--- config.mk ---
export PLATFORM = ihp-sg13g2
export DESIGN_NAME = hazard_ctrl
export DESIGN_NICKNAME = d
export VERILOG_FILES = /design/src/rtl/cpu_pkg.sv /design/src/rtl/fwd_match.sv /design/src/rtl/hazard_ctrl.sv
export SDC_FILE = /design/constraint.sdc
export NUM_CORES = 1
export LEC_CHECK = 0
export BUFFER_PORTS_ARGS = -buffer_cell sg13g2_buf_2
export CORE_MARGIN = 24
export CORE_UTILIZATION = 47
export DETAILED_ROUTE_END_ITERATION = 7
export GPL_ROUTABILITY_DRIVEN = 1
export GPL_TIMING_DRIVEN = 0
export PLACE_DENSITY = 0.76
export SLEW_MARGIN = 15
export SYNTH_ARGS = -nofsm -noshare
export SYNTH_HDL_FRONTEND = slang
export SYNTH_SLANG_ARGS = --single-unit
--- constraint.sdc ---
create_clock -name clk -period 1.1 [get_ports clk]
set_input_delay 0.165 -clock clk [delete_from_list [all_inputs] [get_ports clk]]
set_output_delay 0.165 -clock clk [all_outputs]
set_load 0.005 [all_outputs]
--- src/rtl/cpu_pkg.sv ---
// ============================================================================
// Module   : cpu_pkg
// Purpose  : Shared types for the 5-stage CPU hazard/forwarding logic.
//            - forwarding-select and hazard-FSM state encodings
//            - the shadow-stage record tracked for each in-flight instruction
//            - a helper that decides whether a shadow stage is a real producer
// Ports    : none (package)
// Revision : 1.0 - initial release
// ============================================================================
`default_nettype none

package cpu_pkg;

   localparam int CPU_REG_W = 4;

   typedef enum logic [1:0] {
      FWD_RF    = 2'b00,
      FWD_EXMEM = 2'b01,
      FWD_MEMWB = 2'b10
   } fwd_sel_t;

   typedef enum logic [1:0] {
      RUN    = 2'd0,
      DRAIN  = 2'd1,
      HALTED = 2'd2
   } hz_state_t;

   typedef struct packed {
      logic                 valid;
      logic [CPU_REG_W-1:0] wreg;
      logic                 memrd;
      logic                 regwrite;
   } shadow_t;

   // R0 is hard-wired to zero, so a write to it never produces a value
   // anybody could forward.
   function automatic logic is_writer(input shadow_t s);
      return s.valid && s.regwrite && (s.wreg != '0);
   endfunction

endpackage

`default_nettype wire

--- src/rtl/fwd_match.sv ---
// ============================================================================
// Module   : fwd_match
// Purpose  : Compares one ID-stage source register against the producers
//            currently in the EX and MEM shadow stages and returns the
//            forwarding select the operand will need once it reaches EX.
// Ports    : used     - source is actually read
//            src      - source register address
//            ex_wr    - EX shadow stage is a real producer
//            ex_wreg  - EX shadow destination
//            mem_wr   - MEM shadow stage is a real producer
//            mem_wreg - MEM shadow destination
//            sel      - resulting forwarding select
// Revision : 1.0 - initial release
// ============================================================================
`default_nettype none

module fwd_match
   import cpu_pkg::*;
#(
   parameter int REG_W = CPU_REG_W
)(
   input  logic             used,
   input  logic [REG_W-1:0] src,
   input  logic             ex_wr,
   input  logic [REG_W-1:0] ex_wreg,
   input  logic             mem_wr,
   input  logic [REG_W-1:0] mem_wreg,
   output fwd_sel_t         sel
);

   // The EX producer will sit in EX/MEM when this instruction reaches EX,
   // and the MEM producer in MEM/WB; the younger (EX) producer wins.
   always_comb begin
      sel = FWD_RF;
      if (used) begin
         if (ex_wr && (ex_wreg == src)) begin
            sel = FWD_EXMEM;
         end else if (mem_wr && (mem_wreg == src)) begin
            sel = FWD_MEMWB;
         end
      end
   end

endmodule

`default_nettype wire

--- src/rtl/hazard_ctrl.sv ---
// ============================================================================
// Module   : hazard_ctrl
// Purpose  : Hazard and forwarding controller at the ID/EX boundary. Tracks
//            in-flight destinations in a shadow pipeline and generates
//            registered forwarding selects, load-use stalls, branch flushes
//            and HLT drain sequencing.
// Ports    : clk, rst (async, active-low)
//            id_*            - decoded ID-stage instruction
//            ex_branch_taken - EX resolved a taken control transfer
//            fwd_a, fwd_b    - registered EX operand selects
//            stall_pc, stall_ifid, bubble_idex, flush_ifid - pipeline ctrl
//            halted          - pipeline has drained after HLT
// Revision : 1.0 - initial release
// ============================================================================
`default_nettype none

module hazard_ctrl
   import cpu_pkg::*;
#(
   parameter int REG_W        = CPU_REG_W,   // must equal CPU_REG_W
   parameter int DRAIN_CYCLES = 3
)(
   input  logic             clk,
   input  logic             rst,
   input  logic             id_valid,
   input  logic [REG_W-1:0] id_rs,
   input  logic [REG_W-1:0] id_rt,
   input  logic             id_rs_used,
   input  logic             id_rt_used,
   input  logic [REG_W-1:0] id_wreg,
   input  logic             id_regwrite,
   input  logic             id_memread,
   input  logic             id_halt,
   input  logic             ex_branch_taken,
   output logic [1:0]       fwd_a,
   output logic [1:0]       fwd_b,
   output logic             stall_pc,
   output logic             stall_ifid,
   output logic             bubble_idex,
   output logic             flush_ifid,
   output logic             halted
);

   localparam int CNT_W = $clog2(DRAIN_CYCLES + 1);

   // EX keeps the full record (load-use needs memrd); MEM only needs its
   // producer identity. WB is never forwarded from - the register file
   // resolves write-before-read itself - so it is not tracked.
   shadow_t          ex_s;
   logic             mem_wr;
   logic [REG_W-1:0] mem_wreg;

   hz_state_t        state;
   logic [CNT_W-1:0] drain_cnt;

   logic             ex_wr;
   logic             load_use;
   logic             halt_req;
   logic             id_advance;
   fwd_sel_t         sel_a;
   fwd_sel_t         sel_b;
   fwd_sel_t         fwd_a_r;
   fwd_sel_t         fwd_b_r;

   assign ex_wr    = is_writer(ex_s);
   assign halt_req = id_valid && id_halt;
   assign load_use = id_valid && ex_s.memrd && ex_wr &&
                     ((id_rs_used && (id_rs == ex_s.wreg)) ||
                      (id_rt_used && (id_rt == ex_s.wreg)));

   fwd_match #(.REG_W(REG_W)) u_fwd_a (
      .used     (id_rs_used),
      .src      (id_rs),
      .ex_wr    (ex_wr),
      .ex_wreg  (ex_s.wreg),
      .mem_wr   (mem_wr),
      .mem_wreg (mem_wreg),
      .sel      (sel_a)
   );

   fwd_match #(.REG_W(REG_W)) u_fwd_b (
      .used     (id_rt_used),
      .src      (id_rt),
      .ex_wr    (ex_wr),
      .ex_wreg  (ex_s.wreg),
      .mem_wr   (mem_wr),
      .mem_wreg (mem_wreg),
      .sel      (sel_b)
   );

   // Priority: branch flush > load-use stall > halt. A flush never stalls
   // the PC so the branch target is fetched. Everything is forced low while
   // reset is asserted.
   always_comb begin
      stall_pc    = 1'b0;
      stall_ifid  = 1'b0;
      bubble_idex = 1'b0;
      flush_ifid  = 1'b0;
      if (rst) begin
         case (state)
            RUN: begin
               if (ex_branch_taken) begin
                  flush_ifid  = 1'b1;
                  bubble_idex = 1'b1;
               end else if (load_use || halt_req) begin
                  // HLT is held in IF/ID and enters EX as a bubble
                  stall_pc    = 1'b1;
                  stall_ifid  = 1'b1;
                  bubble_idex = 1'b1;
               end
            end
            DRAIN: begin
               if (ex_branch_taken) begin
                  flush_ifid  = 1'b1;
                  bubble_idex = 1'b1;
               end else begin
                  stall_pc    = 1'b1;
                  stall_ifid  = 1'b1;
                  bubble_idex = 1'b1;
               end
            end
            HALTED: begin
               stall_pc    = 1'b1;
               stall_ifid  = 1'b1;
               bubble_idex = 1'b1;
            end
            default: ;
         endcase
      end
   end

   assign id_advance = id_valid && !bubble_idex;

   // Shadow pipeline and forwarding selects move together: the selects are
   // computed while the instruction is in ID and captured as it enters EX.
   always_ff @(posedge clk or negedge rst) begin
      if (!rst) begin
         ex_s     <= '0;
         mem_wr   <= 1'b0;
         mem_wreg <= '0;
         fwd_a_r  <= FWD_RF;
         fwd_b_r  <= FWD_RF;
      end else begin
         mem_wr   <= ex_wr;
         mem_wreg <= ex_s.wreg;
         if (id_advance) begin
            ex_s    <= '{valid: 1'b1, wreg: id_wreg, memrd: id_memread,
                         regwrite: id_regwrite};
            fwd_a_r <= sel_a;
            fwd_b_r <= sel_b;
         end else begin
            ex_s    <= '0;
            fwd_a_r <= FWD_RF;
            fwd_b_r <= FWD_RF;
         end
      end
   end

   assign fwd_a = fwd_a_r;
   assign fwd_b = fwd_b_r;

   // Drain counter loads DRAIN_CYCLES on acceptance and counts down; the
   // move to HALTED happens on the edge where the count reaches 1, so
   // halted rises DRAIN_CYCLES edges after the cycle HLT sat in ID.
   always_ff @(posedge clk or negedge rst) begin
      if (!rst) begin
         state     <= RUN;
         drain_cnt <= '0;
         halted    <= 1'b0;
      end else begin
         case (state)
            RUN: begin
               if (halt_req && !ex_branch_taken && !load_use) begin
                  state     <= DRAIN;
                  drain_cnt <= CNT_W'(DRAIN_CYCLES);
               end
            end
            DRAIN: begin
               if (ex_branch_taken) begin
                  // branch older than HLT: HLT is squashed, resume fetch
                  state <= RUN;
               end else if (drain_cnt <= CNT_W'(2)) begin
                  state  <= HALTED;
                  halted <= 1'b1;
               end else begin
                  drain_cnt <= drain_cnt - CNT_W'(1);
               end
            end
            HALTED: ;
            default: state <= RUN;
         endcase
      end
   end

endmodule

`default_nettype wire

After elaboration in Yosys (flattened, before gate mapping)

Cells that the tools add are included.
Widths: inputs -> output; s select.

Add/sub/neg operators: 1
$lt $le $gt $ge: 1
Equal/unequal tests: 12
Mux-type cells: 28
Bitwise operators: 2
Reduce and logical (&&, ||, !) cells: 28

Operators by type and width:

| kind                | number |
|---|---|
| $mux 2              | 14 |
| $eq 4x4->1          | 6 |
| $logic_and 1x1->1   | 15 |
| $mux 1              | 9 |
| $mux 7              | 1 |
| $ne 2x2->1 const B  | 3 |
| $pmux 2 s3          | 1 |
| $reduce_and 3->1    | 2 |
| $pmux 2 s2          | 1 |
| $reduce_and 4->1    | 1 |
| $reduce_bool 4->1   | 1 |
| $reduce_or 2->1     | 2 |
| $logic_not 1->1     | 3 |
| $ne 3x3->1 const B  | 1 |
| $pmux 1 s3          | 1 |
| $eq 2x1->1 const B  | 1 |
| $eq 2x2->1 const B  | 1 |
| $le 2x2->1 const B  | 1 |
| $logic_not 2->1     | 1 |
| $logic_or 1x1->1    | 2 |
| $not 1->1           | 2 |
| $pmux 1 s2          | 1 |
| $reduce_bool 2->1   | 1 |
| $sub 2x1->2 const B | 1 |

Register bits after elaboration: 21
Output and inout bits: 9

Longest topological paths before layout

Gate-level depths: netlist of run 1.

Depth in word-level cells: 12
Gate-level depth with buffers: 6

Hierarchy

Synthesis of run 1 repeated with hierarchy kept, for this count alone.

Cell total of the unflattened synthesis: 131
Area total of the unflattened synthesis: 2320.6 µm²

By module, submodules not included:

| module      | instances | cells an instance | area each (µm²) | sequential area each (µm²) |
|---|---|---|---|---|
| hazard_ctrl | 1         | 103               | 1957.7          | 1028.8 |
| fwd_match   | 2         | 14                | 181.4           | 0.0 |

Worst setup path after synthesis of run 1

Ideal clock, no wire load.

Kind: reg-to-reg
Start: register ex_s[4] (netlist bit)
End: register fwd_a_r[0], in the netlist fwd_a[0]
Setup time: 118 ps
Arrival: 895 ps
Required time: 982 ps
Slack: 87 ps
Stages on the path, launching flop included: 7
Buffers on the path: 1
Cell sequence: dfrbpq_1 > nor4_2 > nor4_2 > a21oi_2 > a21o_2 > buf_8 > and3_1

Longest elaborated chain between the ends: 12
Elaborated cells on any way between the ends: 21

Ends and longest elaborated chain:

| what                                                         | line                                                | text |
|---|---|---|
| from (decl)                                                  | hazard_ctrl.sv:49                                   | `shadow_t ex_s;` |
| from (signal assigned)                                       | hazard_ctrl.sv:147                                  | `ex_s <= '{valid: 1'b1, wreg: id_wreg, memrd: id_memread,` |
| $eq 4x4->1, or another cell as far along                     | hazard_ctrl.sv:68                                   | `((id_rs_used && (id_rs == ex_s.wreg)) \|\|` |
| $logic_and 1x1->1 (on tied branches)                         | hazard_ctrl.sv:68, hazard_ctrl.sv:69, cpu_pkg.sv:38 |  |
| $logic_or 1x1->1 / $logic_and 1x1->1 (equally long branches) | hazard_ctrl.sv:68, hazard_ctrl.sv:67                |  |
| $logic_and 1x1->1 *                                          | hazard_ctrl.sv:67                                   | `assign load_use = id_valid && ex_s.memrd && ex_wr &&` |
| $logic_or 1x1->1 *                                           | hazard_ctrl.sv:105                                  | `end else if (load_use \|\| halt_req) begin` |
| $mux 1 *                                                     | hazard_ctrl.sv:105                                  |  |
| $mux 1 *                                                     | hazard_ctrl.sv:102                                  | `if (ex_branch_taken) begin` |
| $pmux 1 s2 *                                                 | hazard_ctrl.sv:100                                  | `case (state)` |
| $mux 1 *                                                     | hazard_ctrl.sv:99                                   | `if (rst) begin` |
| $logic_not 1->1 *                                            | hazard_ctrl.sv:132                                  | `assign id_advance = id_valid && !bubble_idex;` |
| $logic_and 1x1->1 *                                          | hazard_ctrl.sv:132                                  |  |
| via id_advance                                               | hazard_ctrl.sv:59                                   | `logic id_advance;` |
| $mux 2 *                                                     | hazard_ctrl.sv:146                                  | `if (id_advance) begin` |
| to (signal assigned)                                         | hazard_ctrl.sv:149                                  | `fwd_a_r <= sel_a;` |
| to (decl)                                                    | hazard_ctrl.sv:62                                   | `fwd_sel_t fwd_a_r;` |

The timed path passes the listed nets; every way through them passes the cells marked *.
A chain may end at the register's enable or synchronous reset.

Worst setup path after layout of run 1

Start: register ex_s[4] (netlist bit)
End: output stall_pc

Longest elaborated chain between the ends: 9
Elaborated cells on any way between the ends: 14

Ends and longest elaborated chain:

| what                                                         | line                                                | text |
|---|---|---|
| $eq 4x4->1, or another cell as far along                     | hazard_ctrl.sv:68                                   |  |
| $logic_and 1x1->1 (on tied branches)                         | hazard_ctrl.sv:68, hazard_ctrl.sv:69, cpu_pkg.sv:38 |  |
| $logic_or 1x1->1 / $logic_and 1x1->1 (equally long branches) | hazard_ctrl.sv:68, hazard_ctrl.sv:67                |  |
| $logic_and 1x1->1 *                                          | hazard_ctrl.sv:67                                   |  |
| $logic_or 1x1->1 *                                           | hazard_ctrl.sv:105                                  |  |
| $mux 1 *                                                     | hazard_ctrl.sv:105                                  |  |
| $mux 1 *                                                     | hazard_ctrl.sv:102                                  |  |
| $pmux 1 s3 *                                                 | hazard_ctrl.sv:100                                  |  |
| $mux 1 *                                                     | hazard_ctrl.sv:99                                   |  |
| to (decl)                                                    | hazard_ctrl.sv:37                                   | `output logic stall_pc,` |

Every way passes the cells marked *; elsewhere a longest branch is shown, timed or not.

==> results of run 1 <==
==> per-layer routing <==
metal,track usage [%],vias up,routed length (um)
Metal2,12.19,381,2165
Metal5,0,-,0
Metal1,-,464,-
Metal4,0,0,149
Metal3,6.694,30,1645
==> logic make-up after synthesis <==
group	after synthesis	synth area share, %
xor+xnor	16	12.30
simple gates	53	27.86
flops	21	54.47
buf+inv	3	1.921
compound gates	6	3.458
==> synthesized netlist by cell type <==
library cell   n  area (um^2)
inv_1          1        5.443
o21ai_1        3        27.22
nand4_1        3        32.66
nand2_1       11        79.83
nor2b_1        1        9.072
and4_1         2        29.03
a21o_2         1        14.52
nor4_1         1        10.89
and2_1        10        90.72
nand3_1        6        54.43
a21oi_1        1        9.072
or4_2          1        16.33
buf_8          1        23.59
a21oi_2        1        14.52
xor2_1         4        58.06
nor4_2         2        43.55
buf_1          1        7.258
dfrbpq_1      21         1029
and3_1         4        50.80
nor3_1         3        27.22
nand2b_1       3        27.22
nand3b_1       2        25.40
nor2_1         4        29.03
xnor2_1       12        174.2
==> through the flow <==
step | util, % | TNS [ns] | instances
after CTS | 62.31 | -1.597 | 149
after floorplan | - | 0 | 99
after global routing | 63.64 | -4.514 | 155
after detailed placement | 57.29 | -1.874 | 134
final | 63.64 | -3.450 | 155
after global placement | 56.16 | -0.3002 | 128
==> path summary, 6_finish.rpt <==
check,end
min in group asynchronous,mem_wr
max reg2reg,fwd_a[0]
max,stall_pc
min,ex_s[3]
max in group asynchronous,ex_s[0]
min reg2reg,mem_wreg[1]
==> state kept, by name (all words and copies together) (netlist names) <==
signal and count:
fwd_b 2, mem_wr 1, mem_wreg 4, fwd_a 2, ex_s 7, drain_cnt 2
state 2, halted 1
==> power groups by stage <==
stage,clock (mW),combinational (mW),sequential [mW]
5_1_grt,0.310,0.362,1.19
3_3_place_gp,0,0.250,1.20
3_5_place_dp,0,0.263,1.20
4_1_cts,0.279,0.310,1.19
6_report,0.268,0.329,1.19
2_1_floorplan,0,0.155,1.19
==> cell type report <==
type	instances	share of cell area [%]
plain buffers	2	1.265
clock buffers	5	1.860
clock inverters	3	0.6696
inverters	1	0.2232
multi-input cells	75	34.52
flip-flops and latches	21	42.49
repair buffers	48	18.97
==> repair_timing <==
item                                    CTS  global route
gates resized for setup                  12             3
endpoints found under the setup margin   12            17
endpoints found under the hold margin     0             0
hold buffers                              0             0
setup buffers                             7             6
pin swaps                                13             6
==> impl_metrics.csv, run 1 <==
group,metric,value,unit
layout,ff_latch_area,1036,um^2
power_and_ir_drop,total_power,1.784,mW
hold_path,hold_start,"id_wreg[1]",
hold_path,hold_path.class,"primary input to flip-flop",
detailed_routing,drtPass1Iterations,4,
grt,grt_usage,4.552,%
floorplanning,die_area,12410,um^2
logic_synthesis,avgSynthCellArea,19.08,um^2
timing,worst_hold_slack,0.1058,ns
clock_tree,cts_inserted_buffers,5,
power_and_ir_drop,peakVddDrop,0.004835,V
worst_setup_path,critical_path_class,"flip-flop to output port",
logic_synthesis,synth_area,1889,um^2
detailed_routing,drc,0,
hold_path,whs_path_depth,2,
clock_tree,clock-root-buffer,"buf_2",
floorplanning,die_h,111.4,um
timing,worst_pin_slew,0.2483,ns
layout,final_cell_mix,"38 x buf_2, 17 x dfrbpq_1, 14 x buf_1",
layout,final_nets,175,
timing,finClkSkew,0.007384,ns
worst_setup_path,critPathMaxFanout,4,
worst_setup_path,cp.arrival,1.22,ns
floorplanning,nWellTaps,0,
timing,rsz0062_at_grt,"yes",
run_status,status,"finished, violations left",
clock_tree,clk_pin_slew,0.07,ns
layout,nFillCells,203,
logic_synthesis,ys_types,24,
placed_design,post-dp-hpwl,2921,um
logic_synthesis,netlist_instances,99,
placed_design,io_buffers,29,
worst_setup_path,reg2regPathDepth,10,
power_and_ir_drop,pwr-share-clk,15.0,%
detailed_routing,vias,875,
worst_setup_path,worst_ep_required_time,0.94,ns
layout,multi_input_area,841.9,um^2
timing,period_needed,1.390,ns
clock_tree,clkSinkCount,21,
run_status,violations,"negative setup slack",
power_and_ir_drop,p_int,1.421,mW
timing,drv_fanout,0,
grt,grt_pass1_wl,5882,um
worst_setup_path,path_cells,"buf_1 > xnor2_1 > and4_1 > a21oi_2 > nand4_1 > and3_1 > buf_1 > buf_2",
timing,slew_headroom,90.10,%
power_and_ir_drop,p_leak,101.2,nW
worst_setup_path,cp-end-kind,"output port",
detailed_routing,post_drt_wl_per_cell,25.55,um
timing,finalHoldViolCount,0,
floorplanning,die_width,111.4,um
worst_setup_path,slowest_stage,"dfrbpq_2",
layout,area_growth,29.11,%
job,cap_violations,0,
logic_synthesis,synth_seq_area_share,54.47,%
grt,overflow,0,
power_and_ir_drop,p_seq_share,66.6,%
power_and_ir_drop,cellPowerDensity,731.6,nW/um^2
placed_design,place_congestion,0.5356,
detailed_routing,drtAntennaViolNets,0,
floorplanning,core_area,3832,um^2
logic_synthesis,yosys_warnings,1,
layout,mostFrequentLayoutCell,"buf_2",
clock_tree,clockBufferDepth,2,
worst_setup_path,critPathBufInv,3,
timing,period_share,126.4,%
detailed_routing,viasPerCell,5.645,
floorplanning,ios,30,
worst_setup_path,r2r-start,"ex_s[4]",
power_and_ir_drop,swShare,20.32,%
clock_tree,htree_levels,2,
worst_setup_path,startpoint_type,"flip-flop",
timing,fmax,0.7195,GHz
layout,drive_gt1_share,34.19,%
worst_setup_path,path_depth,8,
worst_setup_path,path_delay_family,"simple AND/OR/NAND/NOR gates",
logic_synthesis,synthesis.nets,120,
worst_setup_path,r2r_setup_slack,-0.23,ns
floorplanning,std_cell_rows,16,
clock_tree,clock_latency,0.20,ns
placed_design,dp_slack,-0.2230,ns
timing,finalSetupViolations,17,
layout,diodes,0,
power_and_ir_drop,switching_power,0.3626,mW
timing,final_max_slew_viol_count,0,
worst_setup_path,crit_start,"ex_s[4]",
floorplanning,start_util,49.29,%
detailed_routing,drt-total-wl,3960,um
worst_setup_path,critical_path.max_stage_delay,0.23,ns
detailed_routing,drt_iter0_markers,104,
layout,stdcell_area,2439,um^2
logic_synthesis,ys_seq_elements,21,
worst_setup_path,cpMostUsedCell,"buf_1",
placed_design,placedInstanceArea,2195,um^2
grt,grt_pass1_vias,854,
grt,antenna_found_initial,0,
clock_tree,cts_tree,"done",
power_and_ir_drop,power_frac_comb,18.4,%
timing,final.setup.worst_slack,-0.2899,ns
grt,grt_start_max_net_pins,9,
(Power assumes the default switching activity.)
==> run 2, diff against run 1 <==
--- a/config.mk
+++ b/config.mk
@@ -7,11 +7,10 @@
 export LEC_CHECK = 0
 export BUFFER_PORTS_ARGS = -buffer_cell sg13g2_buf_2
 export CORE_MARGIN = 24
-export CORE_UTILIZATION = 47
+export CORE_UTILIZATION = 36
 export DETAILED_ROUTE_END_ITERATION = 7
 export GPL_ROUTABILITY_DRIVEN = 1
 export GPL_TIMING_DRIVEN = 0
-export PLACE_DENSITY = 0.76
 export SLEW_MARGIN = 15
 export SYNTH_ARGS = -nofsm -noshare
 export SYNTH_HDL_FRONTEND = slang
==> impl_metrics.csv, run 2 (synthesized netlist as in run 1, its figures left out) <==
group,metric,value,unit
clock_tree,cts_tree,"done",
worst_setup_path,cp-end-kind,"output port",
floorplanning,die_area,14500,um^2
power_and_ir_drop,cellPowerDensity,765.6,nW/um^2
worst_setup_path,critical_path_class,"flip-flop to output port",
clock_tree,clockBufferDepth,2,
timing,fmax,0.7247,GHz
grt,grt_usage,3.708,%
floorplanning,std_cell_rows,18,
layout,drive_gt1_share,30.46,%
clock_tree,htree_levels,2,
detailed_routing,vias,834,
worst_setup_path,worst_ep_required_time,0.94,ns
layout,top_regs,"ex_s: 7 flops, mem_wreg: 4 flops",
grt,use_metal4,0,%
timing,period_needed,1.380,ns
hold_path,hold_path.class,"primary input to flip-flop",
placed_design,place_congestion,0.5439,
layout,largest_register_ffs,7,
floorplanning,nWellTaps,0,
clock_tree,clk_pin_slew,0.04,ns
clock_tree,clock-root-buffer,"buf_4",
detailed_routing,drt_iter0_markers,57,
layout,final_nets,171,
timing,drv_fanout,0,
power_and_ir_drop,p_leak,164.9,nW
timing,period_share,125.4,%
layout,mostFrequentLayoutCell,"buf_2",
grt,busiest_layer,"Metal2",
floorplanning,die_h,120.4,um
worst_setup_path,critPathMaxFanout,4,
timing,finalSetupViolations,17,
grt,antenna_found_initial,0,
grt,grt_pass1_wl,5601,um
floorplanning,core_area,4899,um^2
worst_setup_path,cp.arrival,1.21,ns
layout,diodes,0,
clock_tree,clock_latency,0.19,ns
layout,final_cell_mix,"29 x buf_2, 17 x dfrbpq_1, 16 x buf_1",
floorplanning,ios,30,
run_status,status,"finished, violations left",
timing,rsz0062_at_grt,"yes",
layout,fin_util,48.41,%
placed_design,dp_slack,-0.2262,ns
detailed_routing,viasPerCell,5.523,
detailed_routing,drtAntennaViolNets,0,
placed_design,post-dp-hpwl,2885,um
timing,worst_pin_slew,0.2677,ns
layout,top_register,"ex_s",
grt,grt_start_max_net_pins,9,
detailed_routing,drtPass1Iterations,4,
job,cap_violations,0,
grt,grt_pass1_vias,862,
grt,grt_use_metal3,5.530,%
detailed_routing,drc,0,
run_status,violations,"negative setup slack",
grt,overflow,0,
clock_tree,clkSinkCount,21,
power_and_ir_drop,peakVddDrop,0.006255,V
layout,area_growth,25.55,%
timing,finClkSkew,0.002685,ns
grt,metal2_usage,9.805,%
timing,final_max_slew_viol_count,0,
timing,worst_hold_slack,0.1248,ns
clock_tree,cts_inserted_buffers,5,
timing,final.setup.worst_slack,-0.2798,ns
floorplanning,die_width,120.4,um
worst_setup_path,startpoint_type,"flip-flop",
floorplanning,start_util,38.56,%
timing,finalHoldViolCount,0,
timing,slew_headroom,89.32,%
detailed_routing,drt-total-wl,3705,um
clock_tree,cts_hold_repair.buffers,0,
placed_design,io_buffers,29,
detailed_routing,post_drt_wl_per_cell,24.54,um
run 2: cell count changes in the layout (fill, tap and decap cells not counted):
cell / before / now
buf_8: 2 / 1
nor2b_2: 1 / 0
buf_4: 0 / 5
buf_16: 1 / 0
nor2b_1: 0 / 1
buf_1: 14 / 16
buf_2: 38 / 29
run 2: what timing repair did:
item | CTS | global route
pin swaps | 13 | 7
setup buffers | 4 | 7
setup endpoints to repair | 14 | 17
hold endpoints to repair | 0 | 0
resized for setup | 9 | 0
run 2: worst paths after layout:
| kind | from | slack [ns] | depth (start not counted) | endpoint |
|---|---|---|---|---|
| worst min-delay path | id_regwrite | 0.12 | 2 | ex_s[0] |
| min in group asynchronous | rst | 0.39 | 3 | fwd_a[1] |
| worst min register to register | ex_s[5] | 0.24 | 0 | mem_wreg[3] |
| worst max-delay path | ex_s[2] | -0.28 | 7 | stall_pc |
| worst max register to register | ex_s[5] | -0.18 | 9 | fwd_a[0] |
| max in group asynchronous | rst | 0.57 | 3 | mem_wreg[3] |
run 2: report_power, final:
part | total [mW] | internal, mW | switching [mW]
Clock | 0.341 | 0.175 | 0.165
Sequential | 1.19 | 1.15 | 0.0453
Combinational | 0.281 | 0.145 | 0.137
Total | 1.82 | 1.47 | 0.347
run 2: cell type report:
| class | count | area [um^2] |
|---|---|---|
| flip-flops and latches | 21 | 1036 |
| multi-input cells | 75 | 838.3 |
| repair buffers | 45 | 395.5 |
| inverters | 1 | 5.443 |
| plain buffers | 1 | 7.258 |
| clock buffers | 5 | 72.58 |
| fillers | 308 | 2527 |
| clock inverters | 3 | 16.33 |
run 2: through the flow:
step	instances	power [mW]	setup TNS, ns	instance area, um^2
3_3_place_gp	128	1.450	-0.3476	2152
3_5_place_dp	134	1.464	-1.949	2195
5_1_grt	151	1.902	-3.806	2371
6_report	151	1.815	-2.589	2371
2_1_floorplan	99	1.347	0	1889
4_1_cts	145	1.819	-0.7758	2328
run 2: routing by layer:
metal / routed length, um / part of all wire [%] / up-vias
Metal1: - / - / 461
Metal2: 2077 / 56 / 357
Metal3: 1570 / 42 / 16
Metal4: 57 / 1.5 / 0
Metal5: 0 / 0 / -
run 2: critical path, cell delays in order (launching register included):
cell and delay [ns]:
dfrbpq_2 0.21, nor4_2 0.25, nor4_2 0.10, a21oi_2 0.10, nand4_1 0.12, and3_1 0.12, buf_1 0.06, buf_2 0.07
==> run 3, diff against run 2 <==
--- a/config.mk
+++ b/config.mk
@@ -6,11 +6,13 @@
 export NUM_CORES = 1
 export LEC_CHECK = 0
 export BUFFER_PORTS_ARGS = -buffer_cell sg13g2_buf_2
+export CORE_ASPECT_RATIO = 1.2
 export CORE_MARGIN = 24
 export CORE_UTILIZATION = 36
 export DETAILED_ROUTE_END_ITERATION = 7
 export GPL_ROUTABILITY_DRIVEN = 1
 export GPL_TIMING_DRIVEN = 0
+export MAX_ROUTING_LAYER = Metal4
 export SLEW_MARGIN = 15
 export SYNTH_ARGS = -nofsm -noshare
 export SYNTH_HDL_FRONTEND = slang
==> impl_metrics.csv, run 3 (synthesized netlist as in run 1, its figures left out) <==
group,metric,value,unit
layout,mostFrequentLayoutCell,"buf_2",
clock_tree,clock_latency,0.19,ns
clock_tree,clkSinkCount,21,
layout,top_regs,"ex_s: 7 flops, mem_wreg: 4 flops",
placed_design,post-dp-hpwl,2868,um
timing,final_max_slew_viol_count,0,
hold_path,hold_path.class,"primary input to flip-flop",
grt,grt_usage,5.256,%
timing,finalHoldViolCount,0,
clock_tree,cts_inserted_buffers,5,
timing,finalSetupTns,-1.943,ns
job,cap_violations,0,
run_status,status,"finished, violations left",
worst_setup_path,slowest_stage,"dfrbpq_2",
timing,slew_headroom,91.52,%
detailed_routing,post_drt_wl_per_cell,24.31,um
layout,area_growth,30.07,%
floorplanning,die_area,14530,um^2
layout,nFillCells,307,
detailed_routing,drt_iter0_markers,39,
worst_setup_path,critPathMaxFanout,4,
power_and_ir_drop,peakVddDrop,0.006218,V
timing,worst_hold_slack,0.1259,ns
worst_setup_path,cp-end-kind,"output port",
grt,antenna_found_initial,0,
placed_design,placedInstanceArea,2188,um^2
layout,drive_gt1_share,33.33,%
detailed_routing,drt-total-wl,3720,um
placed_design,dpl.cell_count,133,
layout,final_cells,153,
grt,grt_pass1_wl,5774,um
detailed_routing,wl_metal4,73,um
timing,drv_fanout,0,
clock_tree,clock-root-buffer,"buf_4",
detailed_routing,wl_metal3,1613,um
detailed_routing,vias,823,
layout,stdcell_area,2457,um^2
layout,largest_register_ffs,7,
detailed_routing,viasPerCell,5.379,
detailed_routing,drc,0,
worst_setup_path,path_cells,"xor2_1 > nor4_2 > nand2_1 > nand4_1 > and3_1 > buf_1 > buf_2",
timing,finalSetupViolations,17,
clock_tree,clk_pin_slew,0.04,ns
timing,worst_pin_slew,0.2127,ns
placed_design,io_buffers,29,
timing,fmax,0.7374,GHz
power_and_ir_drop,cellPowerDensity,754.0,nW/um^2
grt,grt_start_max_net_pins,9,
floorplanning,die_h,127.3,um
floorplanning,nWellTaps,0,
detailed_routing,drtAntennaViolNets,0,
placed_design,place_congestion,0.6098,
layout,final_cell_mix,"29 x buf_2, 17 x dfrbpq_1, 16 x buf_1",
worst_setup_path,cp.arrival,1.19,ns
layout,final_nets,173,
clock_tree,clockBufferDepth,2,
worst_setup_path,startpoint_type,"flip-flop",
timing,finClkSkew,0.001217,ns
timing,final.setup.worst_slack,-0.2561,ns
timing,period_share,123.3,%
worst_setup_path,worst_ep_required_time,0.94,ns
floorplanning,die_width,114.1,um
grt,overflow,0,
floorplanning,std_cell_rows,20,
floorplanning,start_util,37.99,%
floorplanning,ios,30,
layout,diodes,0,
layout,top_register,"ex_s",
worst_setup_path,critical_path_class,"flip-flop to output port",
timing,rsz0062_at_grt,"yes",
power_and_ir_drop,p_leak,167.4,nW
worst_setup_path,critical_path.max_stage_delay,0.21,ns
detailed_routing,drtPass1Iterations,4,
timing,period_needed,1.356,ns
run_status,violations,"negative setup slack",
layout,fin_util,49.42,%
grt,grt_pass1_vias,901,
floorplanning,core_area,4971,um^2
clock_tree,cts_tree,"done",
clock_tree,cts_hold_repair.buffers,0,
detailed_routing,wl_metal2,2033,um
clock_tree,htree_levels,2,
## run 3: path summary, 6_finish.rpt
kind	from	endpoint	slack [ns]	cells past startpoint
worst min register to register	ex_s[5]	mem_wreg[3]	0.24	0
worst max-delay path	ex_s[5]	stall_pc	-0.26	7
worst max register to register	ex_s[4]	drain_cnt[0]	-0.11	7
max in group asynchronous	rst	mem_wreg[1]	0.50	3
min in group asynchronous	rst	mem_wr	0.32	2
worst min-delay path	id_wreg[1]	ex_s[3]	0.13	2
## run 3: per-stage QoR
| stage | setup WS (ns) | power, mW |
|---|---|---|
| floorplan | 0.08689 | 1.347 |
| global placement | -0.07522 | 1.450 |
| detailed placement | -0.3170 | 1.465 |
| CTS | -0.2211 | 1.863 |
| global route | -0.3441 | 1.943 |
| finish | -0.2561 | 1.852 |
## run 3: metal layers
metal	up-vias	GRT usage, %	share of wire, %
Metal5	-	-	0
Metal3	8	5.965	43
Metal2	353	9.599	55
Metal4	0	0	2.0
Metal1	462	-	-
## run 3: power breakdown
| part | switching (mW) | total, mW | internal, mW |
|---|---|---|---|
| clock network | 0.165 | 0.341 | 0.175 |
| registers | 0.0485 | 1.20 | 1.15 |
| logic | 0.143 | 0.315 | 0.172 |
| total | 0.357 | 1.85 | 1.50 |
## run 3: repair_timing
item                       in CTS  in global routing
setup buffers                  12                  7
setup endpoints to repair      14                 17
resized for setup              13                  2
pin swaps                      13                 10
## run 3: layout make-up
type                    count  area (um^2)  area share (%)
flip-flops and latches     21         1036           42.17
multi-input cells          75        854.6           34.79
repair buffers             46        440.9           17.95
clock inverters             3        16.33          0.6647
plain buffers               2        30.84           1.256
inverters                   1        5.443          0.2216
clock buffers               5        72.58           2.954
## run 3: worst max-delay path, delay by kind of cell (launching register included)
kind	cells	cell delay, ns
XOR/XNOR	1	0.13
flip-flops	1	0.21
buffers and inverters	2	0.14
AND/OR/NAND/NOR	4	0.53
